This design was run with a modified .lib file in place of the original IHP SG13G2 PDK's. Gate delays, capacitances and power were changed (see the excerpt below), so these are not the results of the original IHP SG13G2. The PDK's .lef, .gds and wire RC files are unchanged.

### config.mk
export PLATFORM = ihp-sg13g2
export DESIGN_NAME = phase_serial_tx
export DESIGN_NICKNAME = d
export VERILOG_FILES = /design/src/rtl/phase_serial_pkg.sv /design/src/rtl/phase_serial_symbol_timer.sv /design/src/rtl/phase_serial_tx.sv
export SDC_FILE = /design/constraint.sdc
export NUM_CORES = 1
export LEC_CHECK = 0
export ABC_AREA = 1
export BUFFER_PORTS_ARGS = -buffer_cell sg13g2_buf_4
export CORE_MARGIN = 30
export CORE_UTILIZATION = 25
export DETAILED_ROUTE_END_ITERATION = 8
export GPL_TIMING_DRIVEN = 1
export LIB_FILES = /design/modified/sg13g2_stdcell_typ_1p20V_25C.lib
export PLACE_DENSITY = 0.48
export SKIP_LAST_GASP = 1
export SYNTH_ARGS = -nofsm -noshare
export SYNTH_HDL_FRONTEND = slang
export SYNTH_SLANG_ARGS = --single-unit
### constraint.sdc
create_clock -name CLK -period 0.95 [get_ports CLK]
set_clock_uncertainty 0.2 [all_clocks]
set_input_delay 0.19 -clock CLK [delete_from_list [all_inputs] [get_ports CLK]]
set_output_delay 0.19 -clock CLK [all_outputs]
set_load 0.1 [all_outputs]
### src/rtl/phase_serial_pkg.sv
// Shared types and defaults for the phase-sampled serial transmitter.
package phase_serial_pkg;
  typedef enum logic [1:0] {IDLE, START, DATA, STOP} state_t;
  localparam int DEF_DATA_W = 8;
  localparam int DEF_HOLD   = 2;
endpackage

### src/rtl/phase_serial_symbol_timer.sv
// Per-symbol hold counter: counts 0..HOLD-1 and flags the last cycle of a symbol.
module symbol_timer #(
  parameter int HOLD = 2
) (
  input  logic CLK,
  input  logic reset,
  input  logic load,
  input  logic en,
  output logic last,
  output logic last_next
);
  localparam int CW = $clog2(HOLD + 1);
  localparam logic [CW-1:0] LAST_V = CW'(HOLD - 1);

  logic [CW-1:0] r_cnt;

  always_ff @(posedge CLK or posedge reset) begin
    if (reset)     r_cnt <= '0;
    else if (load) r_cnt <= '0;
    else if (en)   r_cnt <= r_cnt + CW'(1);
  end

  assign last = (r_cnt == LAST_V);
  // Lookahead of last for the registered strobe output.
  assign last_next = load ? (HOLD == 1) : ((r_cnt + CW'(1)) == LAST_V);
endmodule

### src/rtl/phase_serial_tx.sv
// Frame transmitter: START(1), DATA_W bits LSB first, STOP(0), each held HOLD cycles.
module phase_serial_tx
  import phase_serial_pkg::*;
#(
  parameter int DATA_W = DEF_DATA_W,
  parameter int HOLD   = DEF_HOLD
) (
  input  logic              CLK,
  input  logic              reset,
  input  logic [DATA_W-1:0] data_in,
  input  logic              valid,
  output logic              ready,
  output logic              A,
  output logic              strobe,
  output logic              busy,
  output logic              done
);
  localparam int IW = (DATA_W > 1) ? $clog2(DATA_W) : 1;
  localparam logic [IW-1:0] IDX_LAST = IW'(DATA_W - 1);

  state_t            r_state, w_state_nxt;
  logic [DATA_W-1:0] r_sh, w_sh_nxt;
  logic [IW-1:0]     r_idx, w_idx_nxt;
  logic              r_ready, r_A, r_strobe, r_busy, r_done;
  logic              w_ready_nxt, w_A_nxt, w_strobe_nxt, w_busy_nxt, w_done_nxt;
  logic              w_accept, w_last, w_last_nxt, w_load, w_en;

  assign w_accept = (r_state == IDLE) && r_ready && valid;
  assign w_en     = (r_state != IDLE);
  assign w_load   = (r_state == IDLE) || w_last;

  symbol_timer #(.HOLD(HOLD)) u_timer (
    .CLK       (CLK),
    .reset     (reset),
    .load      (w_load),
    .en        (w_en),
    .last      (w_last),
    .last_next (w_last_nxt)
  );

  always_ff @(posedge CLK or posedge reset) begin
    if (reset) r_state <= IDLE;
    else       r_state <= w_state_nxt;
  end

  always_comb begin
    w_state_nxt = r_state;
    case (r_state)
      IDLE:    if (w_accept) w_state_nxt = START;
      START:   if (w_last) w_state_nxt = DATA;
      DATA:    if (w_last && (r_idx == IDX_LAST)) w_state_nxt = STOP;
      STOP:    if (w_last) w_state_nxt = IDLE;
      default: w_state_nxt = IDLE;
    endcase
  end

  always_comb begin
    w_sh_nxt  = r_sh;
    w_idx_nxt = r_idx;
    if (w_accept) begin
      w_sh_nxt  = data_in;
      w_idx_nxt = '0;
    end else if ((r_state == DATA) && w_last) begin
      w_sh_nxt  = r_sh >> 1;
      w_idx_nxt = r_idx + IW'(1);
    end
  end

  // Outputs are computed for the next cycle so they can be registered.
  always_comb begin
    w_ready_nxt  = (w_state_nxt == IDLE);
    w_busy_nxt   = (w_state_nxt != IDLE);
    w_done_nxt   = (r_state == STOP) && w_last;
    w_strobe_nxt = w_busy_nxt && w_last_nxt;
    case (w_state_nxt)
      START:   w_A_nxt = 1'b1;
      DATA:    w_A_nxt = w_sh_nxt[0];
      default: w_A_nxt = 1'b0;
    endcase
  end

  always_ff @(posedge CLK or posedge reset) begin
    if (reset) begin
      r_sh     <= '0;
      r_idx    <= '0;
      r_ready  <= 1'b0;
      r_A      <= 1'b0;
      r_strobe <= 1'b0;
      r_busy   <= 1'b0;
      r_done   <= 1'b0;
    end else begin
      r_sh     <= w_sh_nxt;
      r_idx    <= w_idx_nxt;
      r_ready  <= w_ready_nxt;
      r_A      <= w_A_nxt;
      r_strobe <= w_strobe_nxt;
      r_busy   <= w_busy_nxt;
      r_done   <= w_done_nxt;
    end
  end

  assign ready  = r_ready;
  assign A      = r_A;
  assign strobe = r_strobe;
  assign busy   = r_busy;
  assign done   = r_done;
endmodule

### ihp-sg13g2_excerpts/config.mk
# Excerpt of ihp-sg13g2/config.mk
# The design's config.mk overrides what is set with ?=.
export DONT_USE_CELLS += \
sg13g2_lgcp_1 \
sg13g2_sighold \
sg13g2_slgcp_1 \
sg13g2_dfrbp_2
export CORE_MARGIN ?= 17.5
export PLACE_DENSITY ?= 0.65
export MIN_ROUTING_LAYER    ?= Metal2
export MAX_ROUTING_LAYER    ?= Metal5
### ihp-sg13g2_excerpts/tech.lef
# Excerpt of ihp-sg13g2/lef/sg13g2_tech.lef
LAYER Metal2
  TYPE ROUTING ;
  DIRECTION VERTICAL ;
  PITCH 0.48 ;
  WIDTH 0.20 ;
END Metal2
LAYER Metal3
  TYPE ROUTING ;
  DIRECTION HORIZONTAL ;
  PITCH 0.42 ;
  WIDTH 0.20 ;
END Metal3
LAYER Metal4
  TYPE ROUTING ;
  DIRECTION VERTICAL ;
  PITCH 0.48 ;
  WIDTH 0.20 ;
END Metal4
LAYER Metal5
  TYPE ROUTING ;
  DIRECTION HORIZONTAL ;
  PITCH 0.42 ;
  WIDTH 0.20 ;
END Metal5
# Excerpt of ihp-sg13g2/lef/sg13g2_stdcell.lef
SITE CoreSite
  CLASS CORE ;
  SIZE 0.48 BY 3.78 ;
END CoreSite
### ihp-sg13g2_excerpts/setRC.tcl
# Excerpt of ihp-sg13g2/setRC.tcl
# kohm/um and pF/um, for estimates until the routed wires are extracted.
set_layer_rc -layer Metal2 -resistance 2.53519E-03 -capacitance 1.69121E-04
set_layer_rc -layer Metal3 -resistance 1.54329E-03 -capacitance 1.82832E-04
set_layer_rc -layer Metal4 -resistance 6.31424E-04 -capacitance 1.66454E-04
set_layer_rc -layer Metal5 -resistance 6.84051E-04 -capacitance 8.57431E-05
set_wire_rc -signal -resistance 2.07259E-03 -capacitance 1.73072E-04
set_wire_rc -clock -resistance 2.48603E-03 -capacitance 1.44812E-04
### ihp-sg13g2_excerpts/modified/cells.lib
/* modified .lib (not the original values) */
/* An excerpt, not the whole library; the values are the modified ones that the flow read. Cells:
   for some kinds of gate, the type with the most instances after synthesis of the first run. Some
   cells of the worst setup path after synthesis of the first run are included. Delay tables are
   given for some arcs of that path, cut to the rows and columns near its slews and loads. Where
   several tables fit an arc's edges, the slowest sets its delay; tables that set no delay on this
   path are left out. Further tables are examples, with their first few index points only.
   Everything else is left out. */
/* /design/modified/sg13g2_stdcell_typ_1p20V_25C.lib (modified) */
library (sg13g2_stdcell_typ_1p20V_25C) {
  delay_model : table_lookup;
  capacitive_load_unit (1,pf);
  leakage_power_unit : "1pW";
  time_unit : "1ns";
  voltage_unit : "1V";
  nom_voltage : 1.2;
  power_lut_template (POWER_7x7ds1) {
    variable_1 : input_transition_time;
    variable_2 : total_output_net_capacitance;
  }
  lu_table_template (TIMING_DELAY_7x7ds1) {
    variable_1 : input_net_transition;
    variable_2 : total_output_net_capacitance;
  }
  power_lut_template (passive_POWER_7x1ds1) {
    variable_1 : input_transition_time;
  }
  cell (sg13g2_a21oi_1) {
    area : 9.072;
    pin (Y) {
      direction : "output";
      function : "!((A1*A2)+B1)";
      max_capacitance : 0.3;
      timing () {
        related_pin : "A1";
        timing_sense : negative_unate;
        timing_type : combinational;
        cell_fall (TIMING_DELAY_7x7ds1) {
          index_1 ("0.0186, 0.0966, 0.174");
          index_2 ("0.001, 0.0234, 0.039");
          values ( \
            "0.027641, 0.0939939, 0.138812", \
            "0.0480428, 0.123401, 0.168624", \
            "0.0608064, 0.149265, 0.197004" \
          );
        }
      }
    }
    pin (A1) {
      direction : "input";
      capacitance : 0.00259197;
      rise_capacitance : 0.00256789;
      fall_capacitance : 0.00261605;
    }
    pin (A2) {
      direction : "input";
      capacitance : 0.00262256;
      rise_capacitance : 0.00266241;
      fall_capacitance : 0.00258272;
    }
    pin (B1) {
      direction : "input";
      capacitance : 0.00247533;
      rise_capacitance : 0.00253597;
      fall_capacitance : 0.0024147;
    }
  }
  cell (sg13g2_a22oi_1) {
    area : 10.8486;
    cell_leakage_power : 151.363;
    pin (Y) {
      direction : "output";
      function : "!((A1*A2)+(B1*B2))";
      max_capacitance : 0.3;
    }
    pin (A1) {
      direction : "input";
      capacitance : 0.0026691;
      rise_capacitance : 0.00264929;
      fall_capacitance : 0.00268892;
    }
    pin (A2) {
      direction : "input";
      capacitance : 0.00266229;
      rise_capacitance : 0.00270647;
      fall_capacitance : 0.00261812;
    }
    pin (B1) {
      direction : "input";
      capacitance : 0.00261257;
      rise_capacitance : 0.00273054;
      fall_capacitance : 0.0024946;
    }
    pin (B2) {
      direction : "input";
      capacitance : 0.00259324;
      rise_capacitance : 0.00264776;
      fall_capacitance : 0.00253872;
    }
  }
  cell (sg13g2_dfrbpq_1) {
    area : 48.9888;
    cell_leakage_power : 418.623;
    pin (Q) {
      direction : "output";
      function : "IQ";
      max_capacitance : 0.3;
      timing () {
        related_pin : "CLK";
        timing_sense : non_unate;
        timing_type : rising_edge;
        cell_rise (TIMING_DELAY_7x7ds1) {
          index_1 ("0.0186, 0.0966, 0.174");
          index_2 ("0.0648, 0.108");
          values ( \
            "0.198678, 0.269208", \
            "0.221041, 0.291618", \
            "0.236101, 0.306656" \
          );
        }
      }
    }
    pin (CLK) {
      direction : "input";
      capacitance : 0.00221574;
      rise_capacitance : 0.00237548;
      fall_capacitance : 0.00202938;
      internal_power () {
        rise_power (passive_POWER_7x1ds1) {
          index_1 ("0.0186, 0.0966");
          values ( \
            "0.0100526, 0.00970106" \
          );
        }
      }
    }
    pin (D) {
      direction : "input";
      capacitance : 0.0011357;
      rise_capacitance : 0.00112762;
      fall_capacitance : 0.00114378;
    }
    pin (RESET_B) {
      direction : "input";
      capacitance : 0.00406933;
      rise_capacitance : 0.00407727;
      fall_capacitance : 0.0040627;
    }
    ff (IQ,IQN) {
      clear : "RESET_B'";
      clocked_on : "CLK";
      next_state : "D";
    }
  }
  cell (sg13g2_inv_1) {
    area : 5.4432;
    cell_leakage_power : 72.4537;
    pin (Y) {
      direction : "output";
      function : "!(A)";
      max_capacitance : 0.3;
      timing () {
        related_pin : "A";
        timing_sense : negative_unate;
        timing_type : combinational;
        cell_fall (TIMING_DELAY_7x7ds1) {
          index_1 ("0.0966, 0.174");
          index_2 ("0.001, 0.0234, 0.039");
          values ( \
            "0.0293663, 0.087209, 0.115057", \
            "0.037301, 0.112402, 0.145167" \
          );
        }
      }
      internal_power () {
        related_pin : "A";
        rise_power (POWER_7x7ds1) {
          index_1 ("0.0186, 0.0966, 0.174");
          index_2 ("0.001, 0.0234");
          values ( \
            "0.000835104, 0.00107389", \
            "0.000834856, 0.000940968", \
            "0.00093577, 0.000910333" \
          );
        }
      }
    }
    pin (A) {
      direction : "input";
      capacitance : 0.00272408;
      rise_capacitance : 0.00277324;
      fall_capacitance : 0.00267492;
    }
  }
  cell (sg13g2_nand2_1) {
    area : 7.2576;
    cell_leakage_power : 96.6823;
    pin (Y) {
      direction : "output";
      function : "!(A*B)";
      max_capacitance : 0.3;
      timing () {
        related_pin : "B";
        timing_sense : negative_unate;
        timing_type : combinational;
        cell_fall (TIMING_DELAY_7x7ds1) {
          index_1 ("0.174, 0.3294, 0.6408");
          index_2 ("0.001, 0.0234");
          values ( \
            "0.0798889, 0.212068", \
            "0.0997197, 0.267393", \
            "0.126063, 0.353479" \
          );
        }
      }
    }
    pin (A) {
      direction : "input";
      capacitance : 0.0024819;
      rise_capacitance : 0.00251777;
      fall_capacitance : 0.00244603;
    }
    pin (B) {
      direction : "input";
      capacitance : 0.00256118;
      rise_capacitance : 0.00266259;
      fall_capacitance : 0.00245977;
    }
  }
  cell (sg13g2_nor2_1) {
    area : 7.2576;
    cell_leakage_power : 71.3142;
    pin (Y) {
      direction : "output";
      function : "!(A+B)";
      max_capacitance : 0.3;
    }
    pin (A) {
      direction : "input";
      capacitance : 0.0031319;
      rise_capacitance : 0.00310255;
      fall_capacitance : 0.00316126;
    }
    pin (B) {
      direction : "input";
      capacitance : 0.00300663;
      rise_capacitance : 0.00308255;
      fall_capacitance : 0.0029307;
    }
  }
  cell (sg13g2_nor2_2) {
    area : 10.8864;
    pin (Y) {
      direction : "output";
      function : "!(A+B)";
      max_capacitance : 0.3;
      timing () {
        related_pin : "A";
        timing_sense : negative_unate;
        timing_type : combinational;
        cell_rise (TIMING_DELAY_7x7ds1) {
          index_1 ("0.0186, 0.0966, 0.174");
          index_2 ("0.0234, 0.039, 0.0648");
          values ( \
            "0.120009, 0.171263, 0.255652", \
            "0.154695, 0.206848, 0.291715", \
            "0.181625, 0.23682, 0.323377" \
          );
        }
      }
    }
    pin (A) {
      direction : "input";
      capacitance : 0.00597742;
      rise_capacitance : 0.00593033;
      fall_capacitance : 0.00602451;
    }
    pin (B) {
      direction : "input";
      capacitance : 0.00577245;
      rise_capacitance : 0.00592365;
      fall_capacitance : 0.00562124;
    }
  }
  cell (sg13g2_o21ai_1) {
    area : 9.072;
    cell_leakage_power : 124.107;
    pin (Y) {
      direction : "output";
      function : "!((A1+A2)*B1)";
      max_capacitance : 0.3;
      timing () {
        related_pin : "B1";
        timing_sense : negative_unate;
        timing_type : combinational;
        when : "(!A1 * A2)";
        cell_rise (TIMING_DELAY_7x7ds1) {
          index_1 ("0.0186, 0.0966");
          index_2 ("0.001, 0.0234");
          values ( \
            "0.0159889, 0.0633564", \
            "0.0304951, 0.0898262" \
          );
        }
      }
      internal_power () {
        related_pin : "B1";
        rise_power (POWER_7x7ds1) {
          index_1 ("0.0186, 0.0966");
          index_2 ("0.001, 0.0234, 0.039");
          values ( \
            "0.0009839, 0.00128227, 0.00127784", \
            "0.000894797, 0.00114514, 0.00116778" \
          );
        }
      }
    }
    pin (A1) {
      direction : "input";
      capacitance : 0.00367499;
      rise_capacitance : 0.00377596;
      fall_capacitance : 0.00357402;
    }
    pin (A2) {
      direction : "input";
      capacitance : 0.00364125;
      rise_capacitance : 0.00384502;
      fall_capacitance : 0.00343749;
    }
    pin (B1) {
      direction : "input";
      capacitance : 0.0034985;
      rise_capacitance : 0.00359659;
      fall_capacitance : 0.00340041;
    }
  }
  cell (sg13g2_or2_1) {
    area : 9.072;
    cell_leakage_power : 78.1286;
    pin (X) {
      direction : "output";
      function : "(A+B)";
      max_capacitance : 0.3;
      timing () {
        related_pin : "A";
        timing_sense : positive_unate;
        timing_type : combinational;
        cell_rise (TIMING_DELAY_7x7ds1) {
          index_1 ("0.0186, 0.0966, 0.174");
          index_2 ("0.001, 0.0234, 0.039");
          values ( \
            "0.05073, 0.110107, 0.149197", \
            "0.0841774, 0.144025, 0.183163", \
            "0.105747, 0.166378, 0.205478" \
          );
        }
      }
    }
    pin (A) {
      direction : "input";
      capacitance : 0.00187625;
      rise_capacitance : 0.00186907;
      fall_capacitance : 0.00188342;
    }
    pin (B) {
      direction : "input";
      capacitance : 0.00174581;
      rise_capacitance : 0.00178521;
      fall_capacitance : 0.00170641;
    }
  }
}
(results with the modified .lib)
======== Use of the excerpt's cells after synthesis of the first run ========
cells by type
  library cell                  number  area of all instances (µm²)
  dfrbpq_1                      20      979.8
  inv_1                         15      81.6
  o21ai_1                       11      99.8
  nand2_1                       7       50.8
  a22oi_1                       6       65.1
  nor2_1                        6       43.5
  a21oi_1                       5       45.4
  nor2_2                        3       32.7
  or2_1                         1       9.1
  types not in the excerpt (9)  12      121.6
  all cells                     86      1529.3

======== Worst setup path after synthesis of the first run, arc by arc ========
No wires, ideal clock.
launch
  path type ............................... flip-flop to flip-flop
  clock arrival at the launching flip-flop .. 0.0000 ns
arcs
  library cell  timing arc  edges       input slew (ns)  load capacitance (pF)  cell delay (ns)  output arrival (ns)
  dfrbpq_1      CLK->Q      rise->rise  0.0000           0.1027                 0.2552           0.2552
  nand2_1       B->Y        rise->fall  0.2483           0.0060                 0.1228           0.3780
  nor2_2        A->Y        fall->rise  0.0797           0.0241                 0.1494           0.5274
  inv_1         A->Y        rise->fall  0.1352           0.0194                 0.0878           0.6152
  nand2_2       B->Y        fall->rise  0.0640           0.0207                 0.0775           0.6927
  a21oi_1       A1->Y       rise->fall  0.0673           0.0061                 0.0567           0.7494
  o21ai_1       B1->Y       fall->rise  0.0440           0.0050                 0.0298           0.7791
  a21oi_2       A1->Y       rise->fall  0.0535           0.0011                 0.0342           0.8133
at the end point
  arrival time ............................ 0.8133 ns
  data required time ...................... 0.6792 ns
  setup slack ............................. -0.1341 ns

(results with the modified .lib)
==> impl_metrics.yaml, run 1 <==
floorplanning:
  taps: 0
  pin_count: 16
  start_util_pct: 26.0
  die_h_um: 138
  die_w_um: 138
  core_mm2: 0.00588
  die_area_mm2: 0.0191
  fp-row-count: 20
detailed_routing:
  antenna_left: 0
  vias: 753
  drc_errors: 0
  avgRoutedWirePerCell_um: 21.0
  wl_metal3_um: 1580
  drtIter0Drc: 35
  metal4WireLength_um: 23
  first_pass_iters: 2
  routed_wl_um: 3030
  vias_per_cell: 5.23
  wl_metal2_um: 1420
setup_path:
  path_class: "reg -> reg"
  worstPathArrival_ps: 770
  worstPathMaxFanout: 3
  critPathRequiredTime_ps: 820
  end_kind: "flop"
  cp-start-kind: "flop"
timing:
  drv_slew: 0
  rsz0062_at_grt: "yes"
  worstMarginPinSlew_ps: 160
  setup_ws_ps: 52.9
  finalHoldViolations: 0
  period_share_pct: 94.4
  max_freq_mhz: 1110
  finalSetupTns_ps: 0
  min_period_ps: 897
  slew_headroom_pct: 93.6
  drv_fanout: 0
  setup_viol: 0
  hold_slack_ps: 25.1
pwr:
  combPwrFrac_pct: 35.3
  p_leak_nw: 213
  power_frac_seq_pct: 52.1
  p_sw_share_pct: 31.0
  internal_power_mw: 1.98
  p_sw_mw: 0.888
  clkPwrFrac_pct: 12.6
  peakVddDrop_v: 0.00831
  power_density_mw_per_mm2: 1230
synth:
  syn_area_mm2: 0.00153
  synthDominantCellAreaShare_pct: 64.1
  yosysWarningCount: 1
  ys_top_cells_by_area: "dfrbpq_1 (64%), o21ai_1 (6.5%), inv_1 (5.3%)"
  ys_types: 18
  synth_top_area_cell: "dfrbpq_1"
  syn_avg_cell_area_um2: 17.8
  synth_fp_nets: 97
  yosysSeqAreaShare_pct: 64.1
  yosys_register_bits: 20
  syn_inst: 86
layout:
  fillers: 369
  layout_commonest_cell: "buf_4"
  drive_above_1_share_pct: 27.8
  final_cell_mix: "buf_4 (20), dlygate4sd3_1 (19), dfrbpq_1 (17), buf_1 (14), inv_1 (13)"
  area_growth_pct: 51.8
  finish.utilization_pct: 39.5
  diodes: 0
  final_cell_area_mm2: 0.00232
  nets: 154
grt:
  grt_usage_pct: 2.40
  grt_max_degree: 9
  grt_pass1_wl_um: 5000
  antenna_found_initial: 0
  gr-total-overflow: 0
  grt_pass1_vias: 829
run:
  cap_violations: 0
cts:
  root_buffer: "buf_4"
  cts-htree-levels: 2
  clock_sinks: 20
  cts_buffers: 5
  cts.clk_slew.worst_paths_ps: 30
  cts.path.max_buffers: 2
  cts_tree: "done"
  clk_latency_ps: 140
place:
  portBuffers: 15
  dp_slack_ps: 32.9
  gp_congestion: 0.499
  dpl-instance-area_mm2: 0.00189
  hpwl_um: 2200
run_status:
  outcome: "completed"
hold_path:
  min-delay-path-class: "reg -> reg"
==> cells in the mapped netlist <==
cell	number
a21oi_2	1
a22oi_1	6
nand2_1	7
nor2b_1	1
inv_2	2
o21ai_1	11
nand3_1	1
nand4_1	1
a21oi_1	5
nor2_1	6
nand2b_2	1
nand2_2	1
inv_1	15
or2_1	1
dfrbpq_1	20
nor3_1	3
inv_4	1
nor2_2	3
==> path summary, 6_finish.rpt <==
kind,from,to,slack [ps],depth (start not counted)
max,u_timer.r_cnt[1],A,50,7
min,r_idx[0],r_idx[1],30,2
max reg2reg,u_timer.r_cnt[1],A,50,7
min reg2reg,r_idx[0],r_idx[1],30,2
max in group asynchronous,reset,busy,360,3
min in group asynchronous,reset,r_sh[5],100,2
==> kinds of logic after synthesis <==
group	synth area share, %
DFF	64.1
AOI/OAI and AO/OA	14.7
buffers and inverters	7.00
and+or+nand+nor	14.2
==> power groups by stage <==
stage	Sequential, mW	Clock [mW]	Combinational (mW)
5_1_grt	1.51	0.406	1.11
4_1_cts	1.49	0.371	1.02
3_3_place_gp	1.51	0	0.822
6_report	1.49	0.362	1.01
3_5_place_dp	1.51	0	0.826
2_1_floorplan	1.76	0	0.308
==> area by class of cell <==
cell class	instances	area [µm²]	area share (%)
Clock buffer	8	94.3	4.06
Multi-Input combinational cell	48	450	19.4
Sequential cell	20	985	42.4
Timing Repair Buffer	50	682	29.4
Inverter	18	111	4.77
==> registers in the layout, indices dropped and copies added, names as in the netlist <==
name           count
r_state            2
busy               1
u_timer.r_cnt      2
r_idx              3
done               1
A                  1
ready              1
strobe             1
r_sh               8
==> repair_timing <==
action                     4_1_cts  5_1_grt
setup endpoints to repair        1       13
gates resized for setup          1        4
pin swaps                        0        2
hold endpoints to repair        11        0
setup buffers                    0        3
hold buffers                    19        0
==> through the flow <==
stage	instances	power, mW
final	144	2.87
after global routing	144	3.03
after CTS	142	2.88
after detailed placement	115	2.34
after global placement	115	2.34
after floorplan	86	2.07
==> layer usage <==
metal | GRT usage, % | share of wire [%] | up-vias
Metal5 | 0 | 0 | -
Metal4 | 0.0937 | 0.76 | 0
Metal3 | 4.51 | 52 | 4
Metal2 | 5.04 | 47 | 336
Metal1 | - | - | 413
==> worst max-delay path, cell delays in order, from the launching register on <==
cell and delay, ps:
dfrbpq_2 110, inv_4 20, nand3_1 100, nor2_2 130
nand2b_2 70, o21ai_1 90, nor2_2 70, a21oi_2 40
Note: power is estimated with default switching activity, not from simulation.
==> run 2: changes to the inputs <==
--- a/config.mk
+++ b/config.mk
@@ -12,6 +12,7 @@
 export DETAILED_ROUTE_END_ITERATION = 8
 export GPL_TIMING_DRIVEN = 1
 export LIB_FILES = /design/modified/sg13g2_stdcell_typ_1p20V_25C.lib
+export MAX_ROUTING_LAYER = Metal4
 export PLACE_DENSITY = 0.48
 export SKIP_LAST_GASP = 1
 export SYNTH_ARGS = -nofsm -noshare
(results with the modified .lib)
==> impl_metrics.yaml, run 2 (synthesized netlist as in run 1, its figures left out) <==
place:
  hpwl_um: 2200
  gp_congestion: 0.616
  portBuffers: 15
  dp_cells: 115
  dp_slack_ps: 32.9
hold_path:
  min_from: "r_idx[0]"
  min_path_cells: 2
  min-delay-path-class: "reg -> reg"
timing:
  period_share_pct: 94.3
  finalHoldViolations: 0
  worstMarginPinSlew_ps: 163
  hold_slack_ps: 25.9
  min_period_ps: 896
  max_freq_mhz: 1120
  setup_viol: 0
  setup_ws_ps: 54.5
  slew_headroom_pct: 93.5
  drv_fanout: 0
  drv_slew: 0
  rsz0062_at_grt: "yes"
cts:
  clock_sinks: 20
  cts_buffers: 5
  root_buffer: "buf_4"
  cts_tree: "done"
  cts.clk_slew.worst_paths_ps: 30
  cts.path.max_buffers: 2
  cts-htree-levels: 2
  clk_latency_ps: 140
setup_path:
  critPathRequiredTime_ps: 820
  rr_worst_depth: 7
  cp-start-kind: "flop"
  path_class: "reg -> reg"
  startpoint: "u_timer.r_cnt[1]"
  worstPathMaxFanout: 3
  end_kind: "flop"
  worstPathArrival_ps: 770
  r2r-start: "u_timer.r_cnt[1]"
layout:
  top_regs: "r_sh (8), r_idx (3)"
  regMostFlops: "r_sh"
  largest_register_ffs: 8
  diodes: 0
  fillers: 368
  nets: 154
  layout_commonest_cell: "buf_4"
  drive_above_1_share_pct: 29.2
  finish.utilization_pct: 39.6
  final_cell_mix: "buf_4 (20), dlygate4sd3_1 (19), dfrbpq_1 (17), inv_1 (13), buf_1 (13)"
  area_growth_pct: 52.3
  final_cell_count_no_fill: 144
pwr:
  p_leak_nw: 212
  internal_power_mw: 1.98
  combPwrFrac_pct: 35.4
  clkPwrFrac_pct: 12.5
  p_sw_mw: 0.889
  total_power_mw: 2.87
  power_density_mw_per_mm2: 1230
  power_frac_seq_pct: 52.1
  p_sw_share_pct: 31.0
  peakVddDrop_v: 0.00829
floorplanning:
  fp-row-count: 20
  pin_count: 16
  core_mm2: 0.00588
  die_w_um: 138
  die_area_mm2: 0.0191
  taps: 0
  start_util_pct: 26.0
  die_h_um: 138
detailed_routing:
  routed_wl_um: 3030
  vias: 752
  drc_errors: 0
  antenna_left: 0
  vias_per_cell: 5.22
  drtIter0Drc: 25
  avgRoutedWirePerCell_um: 21.0
  first_pass_iters: 3
grt:
  grt_max_degree: 9
  antenna_found_initial: 0
  gr-total-overflow: 0
  grt_usage_pct: 3.33
  grt_pass1_wl_um: 5010
  grt_pass1_vias: 838
run:
  cap_violations: 0
run_status:
  outcome: "completed"
-- run 2: cell count changes in the layout (fill, tap and decap cells not counted) --
cell,delta
a21oi_2,+1
a21oi_1,-1
buf_1,-1
buf_2,+1
-- run 2: area by class of cell --
class | instances | area, µm² | share of cell area [%]
clock buffer | 8 | 94.3 | 4.05
inverter | 18 | 111 | 4.75
multi-input combinational | 48 | 455 | 19.5
sequential | 20 | 985 | 42.3
timing repair buffer | 50 | 684 | 29.4
-- run 2: critical path, cell delays in order (launching register included) --
cell	delay [ps]
dfrbpq_2	110
inv_4	20
nand3_1	100
nor2_2	130
nand2b_2	70
o21ai_1	90
nor2_2	70
a21oi_2	40
-- run 2: worst paths after layout --
path	slack, ps	end
setup / recovery	50	A
hold / removal	30	r_idx[1]
hold reg to reg	30	r_idx[1]
setup reg to reg	50	A
max in group asynchronous	360	busy
min in group asynchronous	100	r_sh[6]
-- run 2: timing repair --
| action | in CTS | in global routing |
|---|---|---|
| pin swaps | 0 | 2 |
| hold buffers | 19 | 0 |
| endpoints found under the hold margin | 11 | 0 |
| setup endpoints to repair | 1 | 13 |
| setup buffers | 0 | 3 |
| gates resized for setup | 1 | 6 |
-- run 2: power groups by stage --
| stage | clock network [mW] | registers (mW) | logic [mW] |
|---|---|---|---|
| 6_report | 0.359 | 1.49 | 1.02 |
| 5_1_grt | 0.408 | 1.51 | 1.12 |
| 4_1_cts | 0.371 | 1.49 | 1.02 |
| 3_5_place_dp | 0 | 1.51 | 0.826 |
| 3_3_place_gp | 0 | 1.51 | 0.822 |
| 2_1_floorplan | 0 | 1.76 | 0.308 |
-- run 2: layer usage --
layer   wire length, µm  GRT usage [%]  up-vias
Metal5                0              -        -
Metal4               31         0.0937        0
Metal3             1570           4.55        6
Metal2             1420           4.99      335
Metal1                -              -      411
-- run 2: per-stage QoR --
step / TNS (ps) / instance area, µm²
6_report: 0 / 2330
5_1_grt: -174 / 2330
4_1_cts: 0 / 2300
3_5_place_dp: 0 / 1890
3_3_place_gp: 0 / 1890
2_1_floorplan: 0 / 1530
==> run 3: changes to the inputs <==
--- a/config.mk
+++ b/config.mk
@@ -7,13 +7,13 @@
 export LEC_CHECK = 0
 export ABC_AREA = 1
 export BUFFER_PORTS_ARGS = -buffer_cell sg13g2_buf_4
-export CORE_MARGIN = 30
-export CORE_UTILIZATION = 25
+export CORE_AREA = 30 30 93 96
 export DETAILED_ROUTE_END_ITERATION = 8
+export DIE_AREA = 0 0 123 126
 export GPL_TIMING_DRIVEN = 1
 export LIB_FILES = /design/modified/sg13g2_stdcell_typ_1p20V_25C.lib
 export MAX_ROUTING_LAYER = Metal4
-export PLACE_DENSITY = 0.48
+export PLACE_DENSITY = 0.67
 export SKIP_LAST_GASP = 1
 export SYNTH_ARGS = -nofsm -noshare
 export SYNTH_HDL_FRONTEND = slang
(results with the modified .lib)
==> impl_metrics.yaml, run 3 (synthesized netlist as in run 1, its figures left out) <==
run_status:
  outcome: "finished with violations"
  violations: "hold timing"
cts:
  cts_buffers: 5
  cts_tree: "done"
  clock_sinks: 20
  cts-htree-levels: 2
  cts.path.max_buffers: 2
  cts.clk_slew.worst_paths_ps: 40
  clk_latency_ps: 140
  root_buffer: "buf_2"
setup_path:
  worstPathMaxFanout: 6
  worstPathArrival_ps: 780
  cp-start-kind: "flop"
  critPathRequiredTime_ps: 830
  path_class: "reg -> reg"
  end_kind: "flop"
place:
  portBuffers: 15
  hpwl_um: 2100
  dpl-instance-area_mm2: 0.00183
  gp_congestion: 0.635
  dp_slack_ps: 2.14
pwr:
  peakVddDrop_v: 0.0113
  p_leak_nw: 112
  total_power_mw: 2.73
  power_density_mw_per_mm2: 1210
layout:
  finish.utilization_pct: 56.2
  final_cell_mix: "dfrbpq_1 (18), dlygate4sd3_1 (18), buf_1 (16), buf_4 (15), inv_1 (13)"
  final_cell_area_mm2: 0.00226
  nets: 154
  largest_register_ffs: 8
  area_growth_pct: 47.4
  diodes: 0
  regMostFlops: "r_sh"
  top_regs: "r_sh (8), r_idx (3)"
  drive_above_1_share_pct: 27.1
detailed_routing:
  drc_errors: 0
  vias_per_cell: 5.35
  vias: 771
  routed_wl_um: 2980
  metal4WireLength_um: 86
  wl_metal2_um: 1420
  first_pass_iters: 5
  drtIter0Drc: 25
  antenna_left: 0
  wl_metal3_um: 1470
  avgRoutedWirePerCell_um: 20.7
timing:
  finalSetupTns_ps: 0
  setup_ws_ps: 44.4
  worstMarginPinSlew_ps: 174
  hold_slack_ps: -3.65
  rsz0062_at_grt: "yes"
  drv_fanout: 0
  period_share_pct: 95.3
  min_period_ps: 906
  finalHoldViolations: 1
  setup_viol: 0
  drv_slew: 0
  max_freq_mhz: 1100
  slew_headroom_pct: 93.0
floorplanning:
  core_mm2: 0.00401
  die_w_um: 123
  die_area_mm2: 0.0155
  die_h_um: 126
  fp-row-count: 17
  pin_count: 16
  taps: 0
  start_util_pct: 38.1
grt:
  grt_pass1_vias: 820
  grt_pass1_wl_um: 4800
  gr-total-overflow: 0
  grt_usage_pct: 3.87
  grt_max_degree: 9
  antenna_found_initial: 0
run:
  cap_violations: 0
hold_path:
  min-delay-path-class: "reg -> reg"
==> run 3: changes by cell type in the layout (fill, tap and decap cells not counted) <==
cell	before	now
dfrbpq_1	17	18
buf_1	13	16
buf_2	4	9
nand2_1	7	6
nor3_1	2	3
buf_8	2	0
dlygate4sd3_1	19	18
nand2_2	1	2
buf_4	20	15
dfrbpq_2	3	2
nor3_2	1	0
==> run 3: metrics by stage <==
step | hold WS [ps] | cells
finish | -3.65 | 144
CTS | 3.35 | 138
global placement | -34.9 | 112
floorplan | -42.8 | 86
detailed placement | -29.0 | 112
global route | 19.5 | 144
==> run 3: layer usage <==
metal | up-vias | global-route usage, % | part of all wire, %
Metal1 | 409 | - | -
Metal2 | 339 | 6.07 | 48
Metal3 | 23 | 5.13 | 49
Metal4 | 0 | 0 | 2.9
Metal5 | - | - | 0
==> run 3: path summary, 6_finish.rpt <==
path	startpoint	endpoint	slack, ps	depth (start not counted)
min in group asynchronous	reset	r_state[0]	110	3
setup reg to reg	r_state[1]	A	40	8
setup / recovery	r_state[1]	A	40	8
hold / removal	r_sh[1]	r_sh[1]	-4	2
max in group asynchronous	reset	u_timer.r_cnt[1]	370	3
hold reg to reg	r_sh[1]	r_sh[1]	-4	2
==> run 3: repair_timing <==
item                                    in CTS  in global routing
endpoints found under the setup margin       0                 12
hold buffers                                18                  0
gates resized for setup                      0                  7
endpoints found under the hold margin       12                  0
setup buffers                                0                  6
==> run 3: power by group <==
| part | internal, mW | switching [mW] | total, mW |
|---|---|---|---|
| combinational | 0.332 | 0.640 | 0.972 |
| sequential | 1.42 | 0.0674 | 1.49 |
| clock | 0.111 | 0.159 | 0.270 |
| total | 1.87 | 0.867 | 2.73 |
==> run 3: critical path, cell delays in order, from the launching register on <==
cell,delay [ps]
dfrbpq_1,110
buf_1,60
inv_1,20
nand2_1,80
nor2_2,100
inv_2,50
nor2b_1,120
o21ai_1,70
a21oi_2,40
==> run 3: area by class of cell <==
class                   count  area [µm²]
repair buffers             50         642
clock buffers               8        67.1
multi-input cells          48         452
inverters                  18         111
flip-flops and latches     20         983
fillers                   214        1750
